## config.mk

```make
export PLATFORM = asap7
export DESIGN_NAME = calc_btn_cond
export DESIGN_NICKNAME = d
export VERILOG_FILES = /design/src/rtl/calc_btn_cond.sv
export SDC_FILE = /design/constraint.sdc
export NUM_CORES = 1
export LEC_CHECK = 0
export BUFFER_PORTS_ARGS = -buffer_cell BUFx4_ASAP7_75t_R
export CORE_MARGIN = 2.5
export CORE_UTILIZATION = 35
export CORNER = BC
export DETAILED_ROUTE_END_ITERATION = 10
export PLACE_DENSITY_LB_ADDON = 0.08
export SYNTH_ARGS = -nofsm -noshare
export SYNTH_HDL_FRONTEND = slang
export SYNTH_SLANG_ARGS = --single-unit
export TNS_END_PERCENT = 50
```

## constraint.sdc

```tcl
# times in ps, capacitances in fF
create_clock -name clk -period 546 [get_ports clk]
set_input_delay 163.8 -clock clk [delete_from_list [all_inputs] [get_ports clk]]
set_output_delay 163.8 -clock clk [all_outputs]
set_load 1 [all_outputs]
```

## src/rtl/calc_btn_cond.sv

```systemverilog
// Pushbutton conditioning ahead of the calculator opcode encoder: two-flop sync,
// per-button debounce, opcode levels frozen while execute is held, and an execute strobe.

module calc_btn_db #(
  parameter int DEBOUNCE_CYCLES = 100000,
  parameter int CNT_W           = 17
) (
  input  logic clk,
  input  logic rst_n,
  input  logic sync_i,
  output logic stb_o
);
  localparam logic [CNT_W-1:0] CNT_LAST = CNT_W'(DEBOUNCE_CYCLES - 1);

  logic             stb_q, stb_d;
  logic [CNT_W-1:0] cnt_q, cnt_d;

  // Any cycle where the synchronised level agrees with the debounced one restarts the count.
  always_comb begin
    stb_d = stb_q;
    cnt_d = '0;
    if (sync_i != stb_q) begin
      if (cnt_q == CNT_LAST) stb_d = sync_i;
      else                   cnt_d = cnt_q + 1'b1;
    end
  end

  always_ff @(posedge clk or negedge rst_n) begin
    if (!rst_n) begin
      stb_q <= 1'b0;
      cnt_q <= '0;
    end else begin
      stb_q <= stb_d;
      cnt_q <= cnt_d;
    end
  end

  assign stb_o = stb_q;
endmodule

module calc_btn_cond #(
  parameter int DEBOUNCE_CYCLES = 100000,
  parameter int CNT_W           = 17
) (
  input  logic clk,
  input  logic rst_n,
  input  logic btnl_raw,
  input  logic btnc_raw,
  input  logic btnr_raw,
  input  logic btnd_raw,
  output logic btnl,
  output logic btnc,
  output logic btnr,
  output logic exec_pulse
);
  // Lane order: 0=left, 1=centre, 2=right, 3=down (execute).
  localparam int NUM_LANES = 4;
  localparam int EXEC      = 3;

  logic [NUM_LANES-1:0] raw, s1_q, s2_q, stb;
  logic [2:0]           sel_q, sel_d;
  logic                 exec_dly_q, pulse_q, pulse_d;

  assign raw = {btnd_raw, btnr_raw, btnc_raw, btnl_raw};

  always_ff @(posedge clk or negedge rst_n) begin
    if (!rst_n) begin
      s1_q <= '0;
      s2_q <= '0;
    end else begin
      s1_q <= raw;
      s2_q <= s1_q;
    end
  end

  for (genvar g = 0; g < NUM_LANES; g++) begin : g_lane
    calc_btn_db #(
      .DEBOUNCE_CYCLES(DEBOUNCE_CYCLES),
      .CNT_W          (CNT_W)
    ) u_db (
      .clk   (clk),
      .rst_n (rst_n),
      .sync_i(s2_q[g]),
      .stb_o (stb[g])
    );
  end

  // Opcode levels track only while execute is released, so the strobe always
  // sees a stable opcode; presses made during execute surface after release.
  always_comb begin
    sel_d   = stb[EXEC] ? sel_q : stb[2:0];
    pulse_d = stb[EXEC] & ~exec_dly_q;
  end

  always_ff @(posedge clk or negedge rst_n) begin
    if (!rst_n) begin
      sel_q      <= '0;
      exec_dly_q <= 1'b0;
      pulse_q    <= 1'b0;
    end else begin
      sel_q      <= sel_d;
      exec_dly_q <= stb[EXEC];
      pulse_q    <= pulse_d;
    end
  end

  assign btnl       = sel_q[0];
  assign btnc       = sel_q[1];
  assign btnr       = sel_q[2];
  assign exec_pulse = pulse_q;
endmodule
```

==> results.cfg, run 1 <==
[run_status]
status = finished clean

[logic_synthesis]
ys_warn_count = 1
synth_adder_area_share = 0
synthArstFlopShare = 1.00
synth_flop_cell = DFFASRHQNx1
syn_area_um2 = 59.6
syn_area_per_cell_um2 = 0.163
synth-seq-cells = 85
synth-compound-area-share = 0.0942
syn-instance-count = 366
synth_comb_area_leader = simple AND/OR/NAND/NOR gates
ys_types = 28
synth_area_leaders = DFFASRHQNx1 54%, AND3x1 6.3%, NAND2x1 4.8%
synth_most_common_cell = DFFASRHQNx1
yosysSeqAreaShare = 0.541
synth_top_area_frac = 0.541
synth_area_leader_cell = DFFASRHQNx1
yosys.area_share.simple = 0.281
synth_commonest_cells = 85 x DFFASRHQNx1, 43 x AND3x1, 33 x NAND2x1, 25 x INVx1, 25 x OR3x1
synth-xor-area-share = 0.0485

[min_path]
holdCritStartpoint = s1_q[0]$_DFF_PN0_
min_delay_path_depth = 1
worstHoldEndpoint = s2_q[0]$_DFF_PN0_
hold_path_class = flop to flop

[routing]
dr.pass1.iters = 3
routed_wl_um = 956
drc = 0
avgRoutedWirePerCell_um = 1.72
ant_nets = 0
viasPerCell = 6.50
vias = 3606
drtIter0Drc = 46

[die]
core_area_um2 = 164
start_util = 0.362
ioPinCount = 10
row_count = 47
die_h_um = 18.0
die_x_um = 18.0
die_area_um2 = 326

[setup_path]
critPathKind = flop to output port
cp_slowest_stage_delay_ps = 41
crit_chain = INVx1 -> BUFx4
worstPathRequired_ps = 382
arrival_ps = 118
start_kind = flop
cp_slowest_cell = DFFASRHQNx1
cp_max_fo = 2
timing.rr.start = g_lane[1].u_db.cnt_q[0]$_DFF_PN0_
endpoint_kind = output port
r2r_cells = 4
timing.rr.end = g_lane[1].u_db.cnt_q[13]$_DFF_PN0_
r2r_setup_slack_ps = 321

[sta]
clock.fmax_mhz = 3550
maxSlewViolCount = 0
maxSlewHeadroom = 0.455
tightest_slew_ps = 174
skew_ps = 2.70
setup_viol_count_final = 0
whs_ps = 31.8
tns_ps = 0
fin_crit_ps = 282
period_share = 0.516
rsz0062_at_grt = false
hold_violations = 0

[clocking]
htree_levels = 3
cts_tree = built
cts.hold.buffers_added = 0
clock_sinks = 85
clk_latency_ps = 48
postCtsResizedCells = 0
cts_max_path_buffers = 2
root_buffer = BUFx4
cts_setup_buffers = 0
path_clk_slew_ps = 18
cts_buffers = 9

[final_layout]
regArea_um2 = 32.2
diodes = 0
drive_gt1_frac = 0.191
fillers = 841
fin_nets = 463
multi_input_area_um2 = 25.2
area_delta_synth_final_pct = 13.2

[run]
maxCapViolations = 0

[place]
hpwl_um = 638
gp_congestion = 0.499
numPortBuffers = 9

[grt]
grt_pass1_wl_um = 1600
overflow = 0
grt_max_degree = 86
grt_use_total = 0.0375
first_global_vias = 3310

[power]
p_per_area_nw_per_um2 = 4550
ir_worst_vdd_uv = 1330
p_leak_nw = 27.8
## placed cells by master, fill, tap and decap left out
cell type,n
OR3x4,2
XNOR2x2,4
INVx3,1
AND3x1,43
BUFx12,1
OAI21x1,21
AND5x1,1
DFFASRHQNx1,85
AO31x2,2
NAND2x1,33
OR2x2,6
TIEHIx1,85
AND4x1,2
AOI21x1,6
AND2x2,19
OR5x1,13
NOR2x1,6
BUFx2,4
BUFx4,18
INVx1,25
NOR3x1,3
AO21x1,3
OR4x1,22
OR3x1,25
OA31x2,2
OA21x2,7
XOR2x2,14
OR2x4,1
OA211x2,5
OR4x2,2
## critical path: cells and delay by family, from the launching register on
kind | cells | cell delay [ps]
buffers and inverters | 2 | 29
flip-flops | 1 | 41
## cells by family after synthesis
family	after synthesis
compound gates	46
xor+xnor	18
buf+inv	38
flops	85
other cells	1
simple gates	178
## cell type report
class	count	share of cell area
Timing Repair Buffer	9	0.0136
Clock buffer	14	0.0214
Sequential cell	85	0.478
Clock inverter	1	0.00108
Tap cell	94	0.0406
Tie cell	85	0.0551
Multi-Input combinational cell	242	0.374
Inverter	25	0.0162
## per-layer routing
layer / track usage / vias to the layer above / wire length, um
M7: 0 / - / 0
M6: 0 / 0 / 0
M5: 0.0155 / 0 / 27
M4: 0.0107 / 20 / 51
M3: 0.0714 / 118 / 466
M2: 0.0859 / 2088 / 410
M1: - / 1380 / -
## flip-flops by register name, summed over array words and instances, names as in the netlist
| name | flops |
|---|---|
| sel_q | 3 |
| s1_q | 4 |
| g_lane.u_db.cnt_q | 68 |
| s2_q | 4 |
| g_lane.u_db.stb_o | 4 |
| exec_pulse | 1 |
| exec_dly_q | 1 |
## stage by stage
step                      utilization  cells  area, um2  setup slack [ps]  total power [mW]
after floorplan                     -    450       63.2               337             0.166
after global placement          0.401    540       65.9               319             0.173
after detailed placement        0.401    540       65.9               316             0.173
after CTS                       0.410    555       67.4               261             0.312
after global routing            0.410    555       67.4               258             0.320
final                           0.410    555       67.4               264             0.307
## power breakdown
| part | total [mW] | internal [mW] | switching (mW) | leakage, nW |
|---|---|---|---|---|
| Sequential | 0.145 | 0.140 | 0.00493 | 8.69 |
| Clock | 0.138 | 0.0619 | 0.0761 | 1.14 |
| Combinational | 0.0237 | 0.00809 | 0.0156 | 18.0 |
## worst max path at each step
stage | start | to | slack, ps | depth (start not counted)
floorplan | sel_q[1]$_DFFE_PN0N_ | btnc | 337 | 1
global placement | sel_q[2]$_DFFE_PN0N_ | btnr | 319 | 2
detailed placement | rst_n | g_lane[3].u_db.cnt_q[14]$_DFF_PN0_ | 316 | 1
CTS | sel_q[1]$_DFFE_PN0N_ | btnc | 261 | 2
global route | sel_q[0]$_DFFE_PN0N_ | btnl | 258 | 2
finish | sel_q[1]$_DFFE_PN0N_ | btnc | 264 | 2
No activity file was read; power rests on OpenSTA's default activity.
==> run 2, diff against run 1 <==
ABC_AREA = 1   (was unset)
clock period = 270 ps   (was 546 ps; I/O delays follow)
==> results.cfg, run 2 <==
[run_status]
status = finished clean

[power]
p_leak_nw = 35.4
p_per_area_nw_per_um2 = 7600
ir_worst_vdd_uv = 2550

[final_layout]
largest-register = g_lane.u_db.cnt_q
area_delta_synth_final_pct = 12.1
drive_gt1_frac = 0.159
final_common_cell = NOR2x1
layout_common_cells = 110 x NOR2x1, 85 x DFFASRHQNx1, 85 x TIEHIx1
largest_reg_flops = 68
diodes = 0
fin_nets = 637

[clocking]
htree_levels = 3
cts_tree = built
clock_sinks = 85
postCtsResizedCells = 0
cts_buffers = 9
clk_latency_ps = 50
cts.hold.buffers_added = 0
cts_setup_buffers = 0
path_clk_slew_ps = 21
root_buffer = BUFx4
cts_max_path_buffers = 2

[setup_path]
cp.buffers_inverters = 2
cp_slowest_stage_delay_ps = 47
arrival_ps = 123
cp_slowest_cell = DFFASRHQNx1
worstPathRequired_ps = 189
endpoint_kind = output port
critPathKind = flop to output port
start_kind = flop
path_delay_family = flip-flops
cp_max_fo = 2
crit_chain = INVx1 -> BUFx4

[logic_synthesis]
synth_area_leader_cell = DFFASRHQNx1
synth_commonest_cells = 110 x NOR2x1, 85 x DFFASRHQNx1, 81 x NAND2x1, 70 x INVx1, 29 x AND3x1
syn_area_per_cell_um2 = 0.138
ys_warn_count = 1
synth-seq-cells = 85
synth_flop_cell = DFFASRHQNx1
yosysSeqAreaShare = 0.439
syn-instance-count = 534
syn_area_um2 = 73.5
synth_most_common_cell = NOR2x1
ys_types = 23
synth_area_leaders = DFFASRHQNx1 44%, NOR2x1 13%, NAND2x1 9.6%
synth_top_area_frac = 0.439
synthArstFlopShare = 1.00

[sta]
tns_ps = 0
rsz0062_at_grt = false
fin_crit_ps = 204
maxSlewHeadroom = 0.744
hold_violations = 0
clock.fmax_mhz = 4910
maxSlewViolCount = 0
skew_ps = 3.95
period_share = 0.754
layout_setup_ws_ps = 66.4
tightest_slew_ps = 81.9
setup_viol_count_final = 0

[routing]
drtIter0Drc = 71
dr.pass1.iters = 2
avgRoutedWirePerCell_um = 1.64
viasPerCell = 5.96
drc = 0
routed_wl_um = 1210
ant_nets = 0
vias = 4411

[place]
gp_congestion = 0.527
numPortBuffers = 9
hpwl_um = 897
place_ws_ps = 95.9

[grt]
first_global_vias = 4159
grt_use_total = 0.0399
grt_max_degree = 40
overflow = 0
grt_pass1_wl_um = 2030

[die]
ioPinCount = 10
die_h_um = 19.5
start_util = 0.363
die_x_um = 19.5
row_count = 52
core_area_um2 = 202
die_area_um2 = 380

[run]
maxCapViolations = 0

[min_path]
hold_path_class = flop to flop
==> run 2: logic make-up after synthesis <==
group,synth area share
other cells,0.000595
compound gates,0.0859
xor+xnor,0.0459
flops,0.439
buf+inv,0.0536
simple gates,0.375
==> run 2: final cells by class <==
class                   instances  area (um2)
clock buffers                  10       0.991
clock inverters                 6       0.758
fillers                      1028         120
inverters                      73        3.24
multi-input cells             366        37.3
flip-flops and latches         85        32.2
well taps                     104        3.03
tie cells                      85        3.72
repair buffers                 11        1.15
==> run 2: path summary, 6_finish.rpt <==
check                                                     end  cells past startpoint                               from  slack [ps]
max in group asynchronous    g_lane[0].u_db.stb_o$_DFFE_PN0P_                      2                              rst_n         161
setup reg to reg           g_lane[2].u_db.cnt_q[13]$_DFF_PN0_                      6  g_lane[2].u_db.cnt_q[0]$_DFF_PN0_          93
setup / recovery                                         btnc                      2               sel_q[1]$_DFFE_PN0N_          66
hold reg to reg                             s2_q[0]$_DFF_PN0_                      1                  s1_q[0]$_DFF_PN0_          32
hold / removal                              s2_q[0]$_DFF_PN0_                      1                  s1_q[0]$_DFF_PN0_          32
min in group asynchronous  g_lane[3].u_db.cnt_q[12]$_DFF_PN0_                      1                              rst_n          41
==> run 2: where the power goes <==
part,total (mW),switching [mW],internal (mW)
Sequential,0.288,0.00675,0.281
Clock,0.284,0.184,0.100
Combinational,0.0535,0.0383,0.0152
==> run 2: stage by stage <==
stage | total power, mW | utilization | cells | hold WS, ps | area (um2)
after detailed placement | 0.351 | 0.398 | 724 | 31.6 | 80.6
after global routing | 0.656 | 0.407 | 740 | 28.8 | 82.4
after CTS | 0.638 | 0.407 | 740 | 29.9 | 82.4
final | 0.626 | 0.407 | 740 | 31.5 | 82.4
after global placement | 0.351 | 0.398 | 724 | 31.0 | 80.6
after floorplan | 0.335 | - | 618 | 30.8 | 77.1
==> run 2: per-layer routing <==
| metal | global-route usage | up-vias | wire [um] |
|---|---|---|---|
| M2 | 0.0990 | 2527 | 563 |
| M3 | 0.0739 | 117 | 566 |
| M1 | - | 1751 | - |
| M4 | 0.00953 | 16 | 57 |
| M5 | 0.0122 | 0 | 22 |
| M7 | 0 | - | 0 |
| M6 | 0 | 0 | 0 |
